### src/rtl/mdio_phy_emulator_pkg.sv
// Shared constants and state encoding for the clause-22 MDIO PHY emulator.
// Frame bit indices are the posedge on which bit k is sampled.
package mdio_phy_emulator_pkg;

    localparam int REG_W = 16;

    localparam logic [1:0] OP_READ  = 2'b10;
    localparam logic [1:0] OP_WRITE = 2'b01;

    localparam logic [4:0] K_OP_LAST  = 5'd3;
    localparam logic [4:0] K_PHY_LAST = 5'd8;
    localparam logic [4:0] K_REG_LAST = 5'd13;
    localparam logic [4:0] K_TA_FIRST = 5'd14;
    localparam logic [4:0] K_TA_LAST  = 5'd15;
    localparam logic [4:0] K_LAST     = 5'd31;

    typedef enum logic [2:0] {
        S_IDLE  = 3'd0,
        S_ST    = 3'd1,
        S_OP    = 3'd2,
        S_PHYAD = 3'd3,
        S_REGAD = 3'd4,
        S_TA    = 3'd5,
        S_DATA  = 3'd6
    } mdio_state_e;

endpackage

### src/rtl/mdio_phy_emulator_regfile.sv
// Emulated PHY register storage: masked writes, soft-reset reload from init
// values, combinational read (0 outside the implemented range).
module mdio_phy_emulator_regfile
    import mdio_phy_emulator_pkg::*;
#(
    parameter int                        NUM_REGS = 32,
    parameter logic [REG_W*NUM_REGS-1:0] REG_INIT = '0,
    parameter logic [REG_W*NUM_REGS-1:0] WR_MASK  = '1
) (
    input  logic             mdc,
    input  logic             rst,
    input  logic             we,
    input  logic [4:0]       waddr,
    input  logic [REG_W-1:0] wdata,
    input  logic [4:0]       raddr,
    output logic [REG_W-1:0] rdata,
    output logic [REG_W-1:0] wr_result
);

    logic [REG_W-1:0] regs [NUM_REGS];
    logic [REG_W-1:0] cur;
    logic [REG_W-1:0] mask;
    logic             soft_rst;

    always_comb begin
        rdata = '0;
        cur   = '0;
        mask  = '0;
        for (int i = 0; i < NUM_REGS; i++) begin
            if (raddr == 5'(i)) rdata = regs[i];
            if (waddr == 5'(i)) begin
                cur  = regs[i];
                mask = WR_MASK[REG_W*i +: REG_W];
            end
        end
    end

    // Soft reset ignores the mask: bit 15 of reg 0 is self-clearing.
    assign soft_rst  = we && (waddr == 5'd0) && wdata[15];
    assign wr_result = soft_rst ? REG_INIT[REG_W-1:0] : ((cur & ~mask) | (wdata & mask));

    always_ff @(posedge mdc) begin
        if (rst || soft_rst) begin
            for (int i = 0; i < NUM_REGS; i++) regs[i] <= REG_INIT[REG_W*i +: REG_W];
        end else if (we) begin
            for (int i = 0; i < NUM_REGS; i++) begin
                if (waddr == 5'(i)) regs[i] <= wr_result;
            end
        end
    end

endmodule

### src/rtl/mdio_phy_emulator.sv
// Clause-22 MDIO slave emulating a PHY register file; frame FSM, shifters,
// pad control and write-notify strobe, all on mdc.
//
//   state   | meaning
//   --------+-----------------------------------------------------------
//   S_IDLE  | counting preamble ones; a 0 after a full preamble is ST bit 0
//   S_ST    | k=1, second start bit must be 1
//   S_OP    | k=2..3, opcode; anything but read/write aborts
//   S_PHYAD | k=4..8, PHY address shift
//   S_REGAD | k=9..13, register address shift
//   S_TA    | k=14..15, turnaround; read response starts driving at k=14
//   S_DATA  | k=16..31, data shift in (write) or out (read)
module mdio_phy_emulator
    import mdio_phy_emulator_pkg::*;
#(
    parameter logic [4:0]                PHY_ADDR     = 5'd4,
    parameter int                        NUM_REGS     = 32,
    parameter logic [REG_W*NUM_REGS-1:0] REG_INIT     = '0,
    parameter logic [REG_W*NUM_REGS-1:0] WR_MASK      = '1,
    parameter int                        PREAMBLE_MIN = 32,
    parameter bit                        BCAST_EN     = 1'b1
) (
    input  logic        mdc,
    input  logic        rst,
    input  logic        mdio_i,
    output logic        mdio_t,
    output logic        mdio_o,
    output logic        busy,
    output logic        wr_stb,
    output logic [4:0]  wr_addr,
    output logic [15:0] wr_data
);

    localparam logic [5:0] PRE_MIN = 6'(PREAMBLE_MIN);

    mdio_state_e      state, state_nxt;
    logic [5:0]       ones_cnt;
    logic [4:0]       bit_cnt;
    logic [1:0]       op_sr;
    logic [4:0]       phy_sr;
    logic [4:0]       reg_sr;
    logic [14:0]      data_sr;
    logic [REG_W-1:0] rd_sr;
    logic [REG_W-1:0] rdata;
    logic [REG_W-1:0] wr_result;

    logic is_read, is_write, addr_match, addr_ok;
    logic busy_nxt, mdio_t_nxt, mdio_o_nxt;
    logic rd_load, rd_shift, wr_accept;

    assign is_read    = (op_sr == OP_READ);
    assign is_write   = (op_sr == OP_WRITE);
    assign addr_match = (phy_sr == PHY_ADDR) || (BCAST_EN && is_write && (phy_sr == 5'd0));
    assign addr_ok    = ({1'b0, reg_sr} < 6'(NUM_REGS));

    always_ff @(posedge mdc) begin
        if (rst) begin
            state    <= S_IDLE;
            ones_cnt <= '0;
            bit_cnt  <= '0;
            op_sr    <= '0;
            phy_sr   <= '0;
            reg_sr   <= '0;
            data_sr  <= '0;
            rd_sr    <= '0;
            mdio_t   <= 1'b0;
            mdio_o   <= 1'b0;
            busy     <= 1'b0;
            wr_stb   <= 1'b0;
            wr_addr  <= '0;
            wr_data  <= '0;
        end else begin
            state   <= state_nxt;
            bit_cnt <= (state == S_IDLE) ? 5'd1 : bit_cnt + 5'd1;

            // Any frame activity (including the start bit) restarts the preamble count.
            if (state == S_IDLE && state_nxt == S_IDLE && mdio_i)
                ones_cnt <= (ones_cnt == PRE_MIN) ? ones_cnt : ones_cnt + 6'd1;
            else
                ones_cnt <= '0;

            if (state == S_OP)    op_sr   <= {op_sr[0], mdio_i};
            if (state == S_PHYAD) phy_sr  <= {phy_sr[3:0], mdio_i};
            if (state == S_REGAD) reg_sr  <= {reg_sr[3:0], mdio_i};
            if (state == S_DATA)  data_sr <= {data_sr[13:0], mdio_i};

            if (rd_load)       rd_sr <= rdata;
            else if (rd_shift) rd_sr <= {rd_sr[REG_W-2:0], 1'b0};

            mdio_t <= mdio_t_nxt;
            mdio_o <= mdio_o_nxt;
            busy   <= busy_nxt;
            wr_stb <= wr_accept;
            if (wr_accept) begin
                wr_addr <= reg_sr;
                wr_data <= wr_result;
            end
        end
    end

    always_comb begin
        state_nxt = state;
        case (state)
            S_IDLE:  if (!mdio_i && ones_cnt == PRE_MIN) state_nxt = S_ST;
            S_ST:    state_nxt = mdio_i ? S_OP : S_IDLE;
            S_OP: begin
                if (bit_cnt == K_OP_LAST) begin
                    if ({op_sr[0], mdio_i} == OP_READ || {op_sr[0], mdio_i} == OP_WRITE)
                        state_nxt = S_PHYAD;
                    else
                        state_nxt = S_IDLE;
                end
            end
            S_PHYAD: if (bit_cnt == K_PHY_LAST) state_nxt = S_REGAD;
            S_REGAD: if (bit_cnt == K_REG_LAST) state_nxt = S_TA;
            S_TA:    if (bit_cnt == K_TA_LAST)  state_nxt = S_DATA;
            S_DATA:  if (bit_cnt == K_LAST)     state_nxt = S_IDLE;
            default: state_nxt = S_IDLE;
        endcase
    end

    always_comb begin
        busy_nxt   = (state != S_IDLE) && (state_nxt != S_IDLE);
        mdio_t_nxt = mdio_t;
        mdio_o_nxt = mdio_o;
        rd_load    = 1'b0;
        rd_shift   = 1'b0;
        wr_accept  = 1'b0;
        if (state == S_TA && bit_cnt == K_TA_FIRST) begin
            if (is_read && addr_match) begin
                mdio_t_nxt = 1'b1;
                mdio_o_nxt = 1'b0;
                rd_load    = 1'b1;
            end
        end else if (state == S_DATA && bit_cnt == K_LAST) begin
            mdio_t_nxt = 1'b0;
            mdio_o_nxt = 1'b0;
            wr_accept  = is_write && addr_match && addr_ok;
        end else if (mdio_t) begin
            mdio_o_nxt = rd_sr[REG_W-1];
            rd_shift   = 1'b1;
        end
    end

    mdio_phy_emulator_regfile #(
        .NUM_REGS (NUM_REGS),
        .REG_INIT (REG_INIT),
        .WR_MASK  (WR_MASK)
    ) u_regfile (
        .mdc       (mdc),
        .rst       (rst),
        .we        (wr_accept),
        .waddr     (reg_sr),
        .wdata     ({data_sr, mdio_i}),
        .raddr     (reg_sr),
        .rdata     (rdata),
        .wr_result (wr_result)
    );

endmodule

### config.mk
export PLATFORM = asap7
export DESIGN_NAME = mdio_phy_emulator
export DESIGN_NICKNAME = d
export VERILOG_FILES = /design/src/rtl/mdio_phy_emulator_pkg.sv /design/src/rtl/mdio_phy_emulator_regfile.sv /design/src/rtl/mdio_phy_emulator.sv
export SDC_FILE = /design/constraint.sdc
export NUM_CORES = 1
export LEC_CHECK = 0
export ABC_AREA = 1
export BUFFER_PORTS_ARGS = -buffer_cell BUFx2_ASAP7_75t_R
export CAP_MARGIN = 20
export CORE_MARGIN = 2
export CORE_UTILIZATION = 50
export CORNER = BC
export DETAILED_ROUTE_END_ITERATION = 8
export PLACE_DENSITY = 0.71
export SLEW_MARGIN = 20
export SYNTH_ARGS = -nofsm -noshare
export SYNTH_HDL_FRONTEND = slang
export SYNTH_HIERARCHICAL = 1
export SYNTH_MINIMUM_KEEP_SIZE = 0
export SYNTH_SLANG_ARGS = --single-unit
### constraint.sdc
# times in ps, capacitances in fF
create_clock -name mdc -period 350 [get_ports mdc]
set_clock_uncertainty 15 [all_clocks]
set_input_delay 52.5 -clock mdc [delete_from_list [all_inputs] [get_ports mdc]]
set_output_delay 52.5 -clock mdc [all_outputs]
set_load 1 [all_outputs]
; ---- Yosys cells after proc, flatten, opt, wreduce, memory -nomap -nowiden
; Memories as Yosys holds them, arrays and structs flattened.
; Cells that the tools add are included.
[word_totals]
ff_bits = 82
ram_bits = 512
out_inout_bits = 25
mem_count = 1
[memory_table]
columns = name, depth, word_bits, read_ports, rd_clocked_by_memory_dff, wr, line_no
row1 = u_regfile.regs, 32, 16, 32, 0, 32, mdio_phy_emulator_regfile.sv:20  ; logic [REG_W-1:0] regs [NUM_REGS];
[op_classes]
n_addsub = 2
n_eq_ne = 50
mux = 253
bitwise = 37
n_reduce_logical = 28
[ops]
columns = cell, n
row1 = $mux W16, 99
row2 = $mux W1, 145
row3 = $eq A5 B5 Y1 const B, 17
row4 = $eq A5 B4 Y1 const B, 12
row5 = $and A16 B16 Y16, 2
row6 = $or A1 B1 Y1, 32
row7 = $eq A5 B3 Y1 const B, 5
row8 = $pmux W3 S7, 1
row9 = $mux W3, 6
row10 = $not A16 Y16, 1
row11 = $or A16 B16 Y16, 1
row12 = $eq A5 B2 Y1 const B, 3
row13 = $logic_and A1 B1 Y1, 11
row14 = $logic_not A5 Y1, 2
row15 = $eq A3 B3 Y1 const B, 3
row16 = $reduce_bool A3 Y1, 3
row17 = $add A6 B1 Y6 const B, 1
row18 = $eq A3 B2 Y1 const B, 2
row19 = $eq A6 B6 Y1 const B, 1
row20 = $logic_not A3 Y1, 2
row21 = $add A5 B1 Y5 const B, 1
row22 = $eq A5 B1 Y1 const B, 1
row23 = $eq A2 B1 Y1 const B, 2
row24 = $eq A2 B2 Y1 const B, 2
row25 = other kinds (9), 15

; ---- Longest topological paths before layout
; Gate-level depths: netlist of run 1.
[depth]
ltp_word = 38
mapped_depth = 18

; ---- By module
; The synthesis of run 1 kept the hierarchy.
[by_module_without_submodules]
columns = module, n_inst, cells_each, area_per_inst_um2, seq_area_each_um2
row1 = mdio_phy_emulator_regfile, 1, 2660, 349.133, 149.299
row2 = mdio_phy_emulator, 1, 492, 63.233, 23.911

; ---- Worst setup path after synthesis of run 1
; Ideal clock, no wire load.
[synth_timing]
path_kind = flip-flop to flip-flop
startpoint = register state[1]
endpoint = memory u_regfile.regs[4][8], in the netlist u_regfile/regs[0][72]
setup_ps = 13.8
t_arrival_ps = 353.4
required_ps = 321.2
path_slack_ps = -32.2
path_stages_with_launch = 19
synth_period_minus_slack_ps = 382.2
path_cell_list = DFFHQNx1 -> INVx3 -> AND3x1 -> BUFx6f -> INVx5 -> NOR2x1 -> NAND2x2 -> BUFx2 -> INVx1 -> BUFx3 -> AND2x4 -> AND3x4 -> NOR2x2 -> INVx4 -> BUFx12f -> AO21x1 -> BUFx4f -> BUFx6f -> OAI22x1
[synth_lines]
columns = item, line_no
row1 = "start, declared", mdio_phy_emulator.sv:36  ; mdio_state_e state, state_nxt;
row2 = "start signal, assigned", mdio_phy_emulator.sv:73  ; state <= state_nxt;
row3 = "end, declared", mdio_phy_emulator_regfile.sv:20

==> results, run 1 <==
- During I/O placement, the number of pins put on the boundary was 28.
- In the final layout, the share of cells above drive strength 1 is between 10% and 20%.
- The top cell type by area accounts for between 40 and 50% of the synthesized area.
- The total number of placement rows is approximately 110.
- The number of max-slew violations in the final report was 0.
- The xor-xnor portion of the synthesized cell area is less than 1%.
- Setup slack on the critical path of the routed design comes to -27.1 ps.
- The total design power is between 4000 and 5000 uW.
- Summing all placed instances gives a cell area of ~420 um2.
- The run finished, with violations left.
- The setup path with the least slack is of type register to register.
- The power density over the cells is 10,700 nW/um2.
- The kind of path behind the tightest hold check is input port to register.
- The root buffer cell is BUFx8_ASAP7_75t_R.
- Of the total synthesized cell area, the portion taken by AND, OR, NAND and NOR gates is roughly 26%.
- Counting every net in the synthesized netlist gives ~3,200.
- CTS built an H-tree with a depth of 1.
- The number of design-rule violations left by the first detailed-router iteration is roughly 800.
- The arrival time of the worst setup path is 434 ps.
- The number of maximum-capacitance violations is 0.
- The global-route usage over all layers is about an eighth.
- The critical path required time is ~400 ps.
- The worst slew margin relative to its limit is 49.9%.
- The area fraction in compound gates after synthesis is approximately a quarter.
- Setup repair after global routing could not meet its margin everywhere.
- The worst setup path is launched from a register.
- The routed wire length is approximately 13,000 um.
- Measured along the x axis, the die boundary spans approximately 33 um.
- Counting the buffers created by CTS gives 30.
- The clock-pin slew reported for the worst setup and hold paths after clock tree synthesis is 15 ps.
- Averaged over all synthesized cells, the footprint is approximately 0.13 um2.
- The worst register-to-register path begins at state[2].
- After synthesis the cells add up to around 410 um2.
- The share of flip-flops with an asynchronous set or reset after synthesis is 0%.
- The layout-stage area growth over the synthesis result is 5.86%.
- The cell type contributing the most total cell area after synthesis is DFFHQNx1_ASAP7_75t_R.
- The final layout contains between 3,000 and 4,000 nets.
- VDD sags by at most 6.49 mV.
- Across all hold checks on the routed design, the worst slack comes to roughly 4.6 ps.
- The initial utilization of the core area, before any placement, comes to 50.8%.
- The final reports fail on negative setup slack.
- Traced cell by cell, the critical path runs through INVx3 > AND3x4 > INVx6 > NOR2x2 > NAND2x2 > INVx2 > AND2x4 > AND3x4 > NOR2x2 > BUFx12f > AND2x4 > AO21x1.
- The total iterations of the first detailed-routing run is 4.
- Once detail routing completed, the nets flagged for antenna violations numbered 0.
- The sum of overflow across all layers after global routing is 0.
- The logic depth of the worst register-to-register path is 12.
- The number of vias per cell is around 8.9.
- The post-route fraction of the period consumed by the critical path is 108%.
- The register area share after synthesis is 42.0%.
- The clock network latency to the later pin of the worst-skew pair is 83 ps.
- The clock sink total is between 500 and 600.
- Routability-driven placement finished with a final weighted congestion of approximately 0.68.
- TritonCTS built the clock tree.
- On the critical path the largest part of the delay comes from simple AND/OR/NAND/NOR gates.
- The distinct cell type count of the synthesized netlist is 44.
- The endpoint identified for the worst register-to-register timing path is u_regfile/regs[1][181].
- Counting buffers and inverters, the worst setup path is 12 cells deep.
- The detailed-route DRC error count is 0.
- Summing over every cut layer, the via total after detailed routing is approximately 31,000.
- For the pin with the worst max-slew slack, the measured transition is approximately 160 ps.
- The sum of negative setup slack is -1268 ps.
- The number of buffers on the longest clock path is 3.
- During placement, the flow inserted port buffers numbering 27.
- Prior to clock tree synthesis, the placed netlist has a worst setup slack of -9.32 ps.
- Along the worst path, the maximum fanout reaches 60.
- The worst hold path begins at mdio_i.
- The placed wire-length estimate after detailed placement is ~9100 um.
- STA classifies the critical path endpoint as a register.
- The slowest stage of the critical path is the AND2x4_ASAP7_75t_R cell.
- The final hold violation count was 0.
- The synthesized instance count is roughly 3,200.
- The via count of the first global-routing pass came to 25,700.
- The highest cell delay on the worst timing path is 51 ps.
- After routing the design area is about 440 um2.
- The number of storage elements in the synthesis netlist is about 590.
- For flop-to-flop paths, the worst setup slack is -27 ps.
- The smallest clock period supported by the final layout is computed as 377 ps.
- The maximum number of pins on one net before global-route repair is between 50 and 60.
- Setup violations remaining at the end of the flow were counted as between 90 and 100.
- The die outline area is ~1100 um2.
- After floorplanning, the core was sized to cover between 800 and 900 um2.
- The antenna cell count is 0.
- The die is 32.7 um tall.
- The maximum clock frequency is 2650 MHz.
- The adder and majority gate portion of the synthesized area is 0%.
- The path with the worst hold slack has its endpoint at u_regfile/regs[0][0].
- For this run, the leading register cell type out of synthesis is DFFHQNx1_ASAP7_75t_R.
- The first global-routing pass estimated around 17,000 um of wire.
- The reported leakage power is about 0.29 uW.
- The worst hold path cell count is 3.
- The number of buffer and inverter instances along the worst setup path is 4.
- By area, the combinational part of the netlist is dominated by simple AND/OR/NAND/NOR gates.
- Dividing the detail-routed wire length by the instance count gives about 3.6 um.
- After synthesis, the cell types taking the most area are DFFHQNx1_ASAP7_75t_R, AO21x1_ASAP7_75t_R, NOR2x1_ASAP7_75t_R, OAI22x1_ASAP7_75t_R, AND3x1_ASAP7_75t_R.
- The Yosys warning count is 33.
## layout by cell type, fill, tap and decap left out, types with 3 or more instances in the layout
cell type / synthesis / final
DFFHQNx1_ASAP7_75t_R: 594 / 589
INVx1_ASAP7_75t_R: 398 / 393
AO21x1_ASAP7_75t_R: 381 / 381
NOR2x1_ASAP7_75t_R: 369 / 365
AND3x1_ASAP7_75t_R: 262 / 261
OAI22x1_ASAP7_75t_R: 187 / 187
NAND2x1_ASAP7_75t_R: 138 / 129
BUFx3_ASAP7_75t_R: 40 / 115
OAI21x1_ASAP7_75t_R: 102 / 102
NAND3x1_ASAP7_75t_R: 78 / 76
AND2x2_ASAP7_75t_R: 72 / 62
OA21x2_ASAP7_75t_R: 57 / 57
OR4x1_ASAP7_75t_R: 54 / 54
OA22x2_ASAP7_75t_R: 44 / 44
NOR2x2_ASAP7_75t_R: 34 / 38
NAND2x2_ASAP7_75t_R: 26 / 35
BUFx2_ASAP7_75t_R: 146 / 35
AOI22x1_ASAP7_75t_R: 34 / 34
BUFx6f_ASAP7_75t_R: 10 / 32
BUFx16f_ASAP7_75t_R: 0 / 28
AO22x1_ASAP7_75t_R: 16 / 16
AO32x1_ASAP7_75t_R: 15 / 15
INVx2_ASAP7_75t_R: 8 / 13
NOR3x1_ASAP7_75t_R: 12 / 12
AND2x4_ASAP7_75t_R: 2 / 11
AND4x1_ASAP7_75t_R: 10 / 10
INVx3_ASAP7_75t_R: 6 / 9
AOI21x1_ASAP7_75t_R: 9 / 9
BUFx4f_ASAP7_75t_R: 11 / 7
BUFx12_ASAP7_75t_R: 0 / 7
OA211x2_ASAP7_75t_R: 5 / 5
DFFHQNx2_ASAP7_75t_R: 0 / 5
OR2x2_ASAP7_75t_R: 8 / 5
NAND3x2_ASAP7_75t_R: 2 / 4
AOI211x1_ASAP7_75t_R: 4 / 4
AND2x6_ASAP7_75t_R: 0 / 4
OR2x6_ASAP7_75t_R: 1 / 4
BUFx8_ASAP7_75t_R: 0 / 3
BUFx12f_ASAP7_75t_R: 4 / 3
## cell usage after synthesis (11+ instances only)
library cell / number
OR4x1_ASAP7_75t_R: 54
OA22x2_ASAP7_75t_R: 44
NAND2x2_ASAP7_75t_R: 26
NOR2x2_ASAP7_75t_R: 34
OA21x2_ASAP7_75t_R: 57
NAND2x1_ASAP7_75t_R: 138
AOI22x1_ASAP7_75t_R: 34
AND3x1_ASAP7_75t_R: 262
BUFx4f_ASAP7_75t_R: 11
NOR2x1_ASAP7_75t_R: 369
AND2x2_ASAP7_75t_R: 72
OAI21x1_ASAP7_75t_R: 102
AO32x1_ASAP7_75t_R: 15
NAND3x1_ASAP7_75t_R: 78
INVx1_ASAP7_75t_R: 398
OAI22x1_ASAP7_75t_R: 187
BUFx3_ASAP7_75t_R: 40
AO21x1_ASAP7_75t_R: 381
NOR3x1_ASAP7_75t_R: 12
AO22x1_ASAP7_75t_R: 16
DFFHQNx1_ASAP7_75t_R: 594
BUFx2_ASAP7_75t_R: 146
## final cells by class
class	count	area [um2]
clock inverter	8	1.28
timing repair buffer	184	18.1
multi-input combinational	1935	205
fill	3919	375
sequential	594	173
inverter	415	18.7
clock buffer	47	12.4
tap	263	7.67
## repair_timing
item | CTS | global route
endpoints found under the hold margin | 16 | 0
resized for setup | 17 | 30
setup buffers | 11 | 20
setup endpoints to repair | 227 | 301
cloned | 0 | 4
pin swaps | 6 | 12
hold buffers | 5 | 0
## stage by stage
step	utilization [%]	instances
2_1_floorplan	-	3152
6_report	53.8	3446
4_1_cts	53.3	3422
3_3_place_gp	51.4	3351
5_1_grt	53.8	3446
3_5_place_dp	51.4	3351
## flip-flops by register name, summed over array words and instances, names as in the netlist, 3 cells and up
| signal | count |
|---|---|
| reg_sr | 5 |
| data_sr | 15 |
| phy_sr | 5 |
| wr_addr | 5 |
| rd_sr | 16 |
| u_regfile/regs | 512 |
| wr_data | 16 |
| bit_cnt | 5 |
| ones_cnt | 6 |
| state | 3 |
## power by group
part | leakage [uW] | internal [uW] | switching, uW
logic | 0.179 | 33.0 | 96.1
clock network | 0.0129 | 1020 | 945
registers | 0.0981 | 2560 | 6.05
## kinds of logic (layout without fill, tap and decap cells)
logic type,count (synthesis),after routing
compound gates,857,857
xor+xnor,3,3
buf+inv,626,654
flops,594,594
simple gates,1072,1075
## worst register-to-register path: stages (launching register included)
cell and delay [ps]:
DFFHQNx2_ASAP7_75t_R 50, INVx3_ASAP7_75t_R 16, AND3x4_ASAP7_75t_R 26, INVx6_ASAP7_75t_R 6, NOR2x2_ASAP7_75t_R 10, NAND2x2_ASAP7_75t_R 9, INVx2_ASAP7_75t_R 8, AND2x4_ASAP7_75t_R 17
AND3x4_ASAP7_75t_R 26, NOR2x2_ASAP7_75t_R 19, BUFx12f_ASAP7_75t_R 23, AND2x4_ASAP7_75t_R 100, AO21x1_ASAP7_75t_R 42
## worst max-delay path by stage
stage	startpoint	endpoint	slack, ps
final	state[2]	u_regfile/regs[1][181]	-27
after global routing	state[2]	u_regfile/regs[1][4]	-8
after CTS	state[2]	u_regfile/regs[1][153]	-0.8
after detailed placement	reg_sr[1]	rd_sr[8]	-9
after global placement	reg_sr[2]	rd_sr[14]	-10
after floorplan	state[1]	u_regfile/regs[1][23]	0.8
## per-layer routing
layer	vias to the layer above	routed length (um)	track usage, %
M7	-	36	0.352
M6	8	27	0.0797
M5	25	455	2.75
M4	309	2150	5.87
M3	3008	5850	26.6
M2	16700	4030	29.4
M1	10500	-	-
Note: power is estimated with default switching activity, not from simulation.
==> inputs of run 2 (changes only) <==
--- a/config.mk
+++ b/config.mk
@@ -5,7 +5,6 @@
 export SDC_FILE = /design/constraint.sdc
 export NUM_CORES = 1
 export LEC_CHECK = 0
-export ABC_AREA = 1
 export BUFFER_PORTS_ARGS = -buffer_cell BUFx2_ASAP7_75t_R
 export CAP_MARGIN = 20
 export CORE_MARGIN = 2
==> run 2 against run 1 <==
Sequential cell count is the same. Critical path depth shrank 4. First-iteration DRC count increased by 30%. Global-route usage fell by 0.58 points. Setup slack improved by 0.23 ps. Register-to-register slack about the same. Non-clock buffer count grew 23. The run still ends with negative setup slack unresolved.
==> results, run 2 <==
- In the routed design, unresolved DRC markers number 0.
- The startpoint class of the critical path is a register.
- The layout-stage area growth over the synthesis result is 4.86%.
- The cell type contributing the most total cell area after synthesis is DFFHQNx1_ASAP7_75t_R.
- After synthesis the cells add up to between 300 and 400 um2.
- The die extent in x is between 30 and 40 um.
- The routed wire length is around 11,000 um.
- For this block, the via count after detailed routing is 29,100.
- The count of endpoints failing setup in the final report is 60.
- The first TritonRoute pass finished after 6 iterations.
- The number of maximum-capacitance violations is 0.
- In this run the worst path has a maximum fanout of slightly above 90.
- The setup slack on the worst flop-to-flop path is -27 ps.
- Yosys attributes the largest share of cell area to DFFHQNx1_ASAP7_75t_R, OA211x2_ASAP7_75t_R, NAND2x1_ASAP7_75t_R, OAI22x1_ASAP7_75t_R, BUFx2_ASAP7_75t_R.
- In the layout the commonest cells are DFFHQNx1_ASAP7_75t_R, NAND2x1_ASAP7_75t_R, OA211x2_ASAP7_75t_R.
- The share of the synthesized area in the top cell type is between 40% and 50%.
- The CTS H-tree depth is 1.
- The sum of overflow across all layers after global routing is 0.
- The arrival time of the worst setup path is roughly 430 ps.
- The layout has between 3,000 and 4,000 filler cells.
- In this run, distinct cell masters in the synthesized netlist total 38.
- For the pin with the worst max-slew slack, the measured transition is between 200 and 250 ps.
- The synthesized instance count is 2,749.
- Routability-driven placement finished with a final weighted congestion of between 0.6 and 0.7.
- The die outline area is 1020 um2.
- The core region is 766 um2.
- The register with the most flip-flops in the layout has approximately 510 of them.
- The final reports fail on negative setup slack.
- In the final design database the tool counted about 2,700 nets.
- Averaged over all synthesized cells, the footprint is around 0.14 um2.
- The net count after synthesis is about 2,800.
- The maximum clock frequency is about 2700 MHz.
- Dividing the detail-routed wire length by the instance count gives between 3 and 4 um.
- Cells with a size suffix above 1 make up between 30 and 40% of the layout.
- The global-route wire length before repair is approximately 16,000 um.
- The clock sink total is 594.
- After synthesis the netlist holds a flip-flop and latch count of 594.
- The worst hold path belongs to the class input port to register.
- In the finished design, the share of the clock period the worst path needs comes to 108%.
- Subtracting the final worst setup slack from the clock period gives 377 ps.
- Counting flops per register, the top entry is u_regfile/regs.
- After synthesis, the share of flip-flops with an asynchronous set or reset is 0%.
- At the later pin of the worst-skew pair, clock insertion delay measures 81 ps.
- The global-route usage over all layers is around an eighth.
- The buffer count from post-CTS setup fixing is 0.
- The via count of the first global-routing pass is 24,200.
- After detailed placement, the total cell area comes to between 300 and 400 um2.
- Once detailed placement completed, the half-perimeter wirelength came to roughly 7500 um.
- The clock tree from TritonCTS is done.
- In this run the vertical extent of the chip is ~32 um.
- The library cell used most frequently in the layout, excluding fill and tap cells, is DFFHQNx1_ASAP7_75t_R.
- The repair_antennas step left the layout with diodes totalling 0.
- After synthesis, the most frequently instantiated cells are DFFHQNx1_ASAP7_75t_R, NAND2x1_ASAP7_75t_R, OA211x2_ASAP7_75t_R.
- The initial core utilization is roughly half.
- The number of buffers created by CTS is 30.
- The number of design-rule violations left by the first detailed-router iteration is 1,034.
- Yosys instantiated no cell more often than DFFHQNx1_ASAP7_75t_R.
- Setup repair after global routing left no endpoint under its margin.
- Entering global routing, the biggest net connects 94 pins.
- The largest registers in the layout are u_regfile/regs x512, rd_sr x16, wr_data x16.
- In this run the count of I/O pins placed on the die edge is 28.
- The power density over the cells is between 10,000 and 15,000 nW/um2.
- The worst-case IR drop observed on VDD is around 5.4 mV.
- The post-detailed-route count of antenna-violating nets is 0.
- The clock passes through at most 3 buffers.
- The most used flip-flop cell after synthesis is DFFHQNx1_ASAP7_75t_R.
- Of the synthesized area, sequential elements account for 44.6%.
- The final standard cell area without fillers is roughly 410 um2.
- For this run, the number of Yosys warnings is 33.
- The reported leakage power is between 0.2 and 0.3 uW.
- The worst path setup slack after routing is -26.9 ps.
- The flow ran to the end, but the final reports show violations.
- Clock-pin slew was measured on the worst setup and hold paths at 16 ps.
- The final hold violation count is 0.
- The number of max-slew violations in the final report is 0.
- The root buffer cell is BUFx8_ASAP7_75t_R.
- The critical path required time is approximately 410 ps.
- After floorplanning, the core was divided into roughly 100 placement rows.
- The number of buffer cells added on primary ports is 27.
- The final hold slack is around 12 ps.
- The worst slew margin relative to its limit is approximately 37%.
- Dividing the detail-routed via count by the number of cells gives approximately 10.
- The worst setup path is captured at a register.
- The type of the worst setup path is register to register.
## run 2: routing by layer
layer	wire length, um	GRT usage (%)	vias to the layer above
M3	5210	24.8	3086
M6	30	0.229	4
M5	312	2.19	17
M7	7	0.0827	-
M1	-	-	9790
M4	2000	5.29	277
M2	3660	29.7	15900
## run 2: kinds of logic after synthesis
family,synth area share [%]
buf+inv,7.47
compound gates,28.0
xor+xnor,0.124
simple gates,19.8
flops,44.6
## run 2: layout make-up
cell class	instances	area, um2	area share (%)
Clock inverter	12	1.46	0.358
Timing Repair Buffer	207	20.2	4.95
Tap cell	256	7.46	1.83
Multi-Input combinational cell	1724	186	45.8
Clock buffer	43	12.8	3.15
Inverter	135	5.98	1.47
Sequential cell	594	173	42.5
## run 2: stage by stage
step | TNS (ps) | power (uW) | instances | setup slack (ps) | utilization, %
2_1_floorplan | 0 | 2700 | 2749 | 22.8 | -
3_3_place_gp | 0 | 2710 | 2912 | 30.8 | 51.3
3_5_place_dp | 0 | 2710 | 2912 | 23.8 | 51.3
4_1_cts | 0 | 4660 | 2971 | 16.7 | 53.2
5_1_grt | 0 | 4720 | 2971 | 0.912 | 53.2
6_report | -1084 | 4660 | 2971 | -26.9 | 53.2
## run 2: path summary, 6_finish.rpt
check	cells past startpoint	to	start
max	8	u_regfile/regs[1][118]	bit_cnt[0]
min	3	op_sr[0]	mdio_i
max reg2reg	8	u_regfile/regs[1][118]	bit_cnt[0]
min reg2reg	1	u_regfile/regs[1][157]	u_regfile/regs[1][157]
## run 2: report_power, final
part / switching [uW] / internal, uW / total [uW] / leakage [uW]
logic: 50.5 / 13.7 / 64.4 / 0.175
registers: 1.00 / 2550 / 2550 / 0.0980
clock network: 961 / 1080 / 2050 / 0.0140
## run 2: repair_timing
| action | in CTS | in global routing |
|---|---|---|
| hold endpoints to repair | 7 | 0 |
| gates resized for setup | 0 | 0 |
| setup endpoints to repair | 0 | 39 |
| hold buffers | 4 | 0 |
## run 2: worst max-delay path, stage by stage (launching register included)
cell and delay [ps]:
DFFHQNx1_ASAP7_75t_R 49, OR4x1_ASAP7_75t_R 32, INVx1_ASAP7_75t_R 8, AND4x1_ASAP7_75t_R 29, AND2x2_ASAP7_75t_R 26, AND4x1_ASAP7_75t_R 33
AOI21x1_ASAP7_75t_R 20, BUFx6f_ASAP7_75t_R 27, OA211x2_ASAP7_75t_R 70
==> inputs of run 3 (changes only) <==
--- a/config.mk
+++ b/config.mk
@@ -6,12 +6,12 @@
 export NUM_CORES = 1
 export LEC_CHECK = 0
 export BUFFER_PORTS_ARGS = -buffer_cell BUFx2_ASAP7_75t_R
-export CAP_MARGIN = 20
+export CAP_MARGIN = 15
 export CORE_MARGIN = 2
 export CORE_UTILIZATION = 50
 export CORNER = BC
 export DETAILED_ROUTE_END_ITERATION = 8
-export PLACE_DENSITY = 0.71
+export PLACE_DENSITY = 0.7
 export SLEW_MARGIN = 20
 export SYNTH_ARGS = -nofsm -noshare
 export SYNTH_HDL_FRONTEND = slang
==> run 3 against run 2 <==
The flow still finishes with violations (negative setup slack). Global-route usage shrank 0.12 points. Highest routed layer is now M6. Maximum frequency up 4.9%. Power is 1.9% lower. Setup slack better by 18 ps. Hold slack worse by 2.1 ps.
==> results, run 3 (same netlist as run 2, synthesis figures left out) <==
- The run finished, with violations left.
- The checks that failed: negative setup slack.
- For this design the static power due to leakage is 0.286 uW.
- The largest delay contributor family on the critical path is simple AND/OR/NAND/NOR gates.
- The die covers a little over 1000 um2.
- The largest vdd supply drop is between 6 and 7 mV.
- At the end of routability-driven placement, the weighted congestion stood at 0.653.
- The most common cell after layout, fill and taps aside is DFFHQNx1_ASAP7_75t_R.
- The sum of overflow across all layers after global routing is 0.
- In the detailed route, the total length drawn on M3 is between 5000 and 6000 um.
- The arrival time of the worst setup path is 418 ps.
- The detailed-route DRC error count is 0.
- For this run, the detailed router's first-pass iteration total came to 5.
- The floorplan die height is 31.9 um.
- The clock reaches the later pin of the worst-skew pair after around 81 ps.
- The count of nets left with antenna violations once routing finished came out at 0.
- The M2 wire length is about 3800 um.
- The worst-margin pin slew is ~180 ps.
- After clock tree synthesis, the clock-pin slew on the worst setup and hold paths is about 15 ps.
- Leaving out fill and tap cells, the most frequent cells in the layout are DFFHQNx1_ASAP7_75t_R, NAND2x1_ASAP7_75t_R, OA211x2_ASAP7_75t_R.
- The number of buffer and inverter instances along the worst setup path is 2.
- Measured against its own limit, the worst slew margin works out to between 40% and 50%.
- The number of max-slew violations in the final report is 0.
- Adding up every negative setup slack in the final design gives -141 ps.
- The count of endpoints failing setup in the final report is 25.
- The maximum number of pins on one net before global-route repair is 74.
- Data on the critical path is required at its endpoint by 409 ps.
- The clock passes through at most 3 buffers.
- The average wire length per cell after detail routing is around 3.8 um.
- Row generation in the floorplan step produced 102 rows.
- Timing would allow up to 2780 MHz.
- The critical path is of the register to register type.
- The total area inside the core boundary comes to roughly 770 um2.
- The number of maximum-capacitance violations is 0.
- The kind of path behind the tightest hold check is input port to register.
- Once the clock tree was built, the setup fixing pass inserted 0 buffers.
- The antenna cell count is 0.
- The layout-stage area growth over the synthesis result is 4.57%.
- The post-route fraction of the period consumed by the critical path is 103%.
- In this run the number of H-tree levels came out at 1.
- Once the floorplan was initialized, standard cells occupied between 50 and 60% of the core.
- The number of vias per cell is a little under 10.
- The share of cells above drive strength 1 is a little under a third.
- The number of buffer cells added on primary ports is 27.
- The most used cell along the critical path is AND4x1_ASAP7_75t_R.
- Power spread over the standard cell area amounts to between 10,000 and 15,000 nW/um2.
- Setup repair after global routing left no endpoint under its margin.
- STA classifies the critical path endpoint as a register.
- Once detailed placement completed, the half-perimeter wirelength came to about 7500 um.
- The cell type of the slowest stage on the worst timing path is OA211x2_ASAP7_75t_R.
- The register with the most flip-flops in the layout has ~500 of them.
- For this design the top-level I/O count stands at 28.
- The root buffer cell chosen for the clock tree is BUFx8_ASAP7_75t_R.
- The largest registers in the layout are u_regfile/regs x512, rd_sr x16, wr_data x16.
- The final hold slack is 9.44 ps.
- The global-route usage over all layers is between 10% and 20%.
- The routed length on M4 is around 1900 um.
- After layout, the worst setup slack is -9.36 ps.
- The final hold violation count is 0.
- TritonCTS built the clock tree.
- Clock tree synthesis inserted a total of 30 buffers.
- Measured along the x axis, the die boundary spans between 30 and 40 um.
- The routed wire length is between 10,000 and 15,000 um.
- The via count of the first global-routing pass is ~24,000.
- The maximum fanout along the worst path is 73.
- The final net count is roughly 2,700.
- The routed via count is 28,900.
- STA classifies the critical path startpoint as a register.
- The register with the highest flop count is u_regfile/regs.
- The routed design could run at a clock period as short as about 360 ps.
- The post-place setup slack is roughly 25 ps.
- The highest cell delay on the worst timing path is 68 ps.
- Walking the worst path, the cells encountered are OR4x1 > INVx1 > AND4x1 > AND2x2 > AND4x1 > AOI21x1 > BUFx6f > OA211x2.
- After the first detailed-routing iteration, the DRC count stood at between 900 and 1,000.
- The global-route wire length before repair is 15,700 um.
- The clock sink total is 594.
==> run 3: path summary, 6_finish.rpt <==
check / startpoint / endpoint / slack (ps) / depth (start not counted)
max: bit_cnt[4] / u_regfile/regs[1][219] / -9 / 8
min: rst / mdio_o / 9 / 4
max reg2reg: bit_cnt[4] / u_regfile/regs[1][219] / -9 / 8
min reg2reg: u_regfile/regs[1][173] / u_regfile/regs[1][173] / 21 / 1
==> run 3: tightest hold or removal path: stages <==
cell	delay (ps)
BUFx2_ASAP7_75t_R	10
BUFx2_ASAP7_75t_R	20
BUFx2_ASAP7_75t_R	22
AOI211x1_ASAP7_75t_R	9
==> run 3: where the power goes <==
part	internal [uW]	leakage [uW]	switching [uW]
logic	14.0	0.175	50.3
registers	2550	0.0980	1.00
clock network	1030	0.0129	929
total	3590	0.286	980
==> run 3: metal layers <==
layer | global-route usage, % | part of all wire [%]
M2 | 30.1 | 34
M6 | 0 | 0.018
M3 | 24.8 | 46
M7 | 0 | 0
M4 | 4.63 | 17
M5 | 1.84 | 2.4
==> run 3: layout make-up <==
class,instances,area (um2)
Inverter,135,5.98
Tap cell,256,7.46
Timing Repair Buffer,198,20.2
Clock buffer,47,12.5
Multi-Input combinational cell,1724,186
Sequential cell,594,173
Clock inverter,6,0.656
Fill cell,3633,359
==> run 3: per-stage QoR <==
step                area, um2  power [uW]  utilization (%)  std cells
detailed placement        393        2710             51.3       2905
floorplan                 389        2700                -       2749
global route              407        4630             53.1       2960
global placement          393        2710             51.3       2905
CTS                       407        4570             53.1       2960
finish                    407        4570             53.1       2960
==> run 3: timing repair <==
action | 4_1_cts | 5_1_grt
endpoints found under the hold margin | 6 | 0
gates resized for setup | 0 | 0
hold buffers | 2 | 0
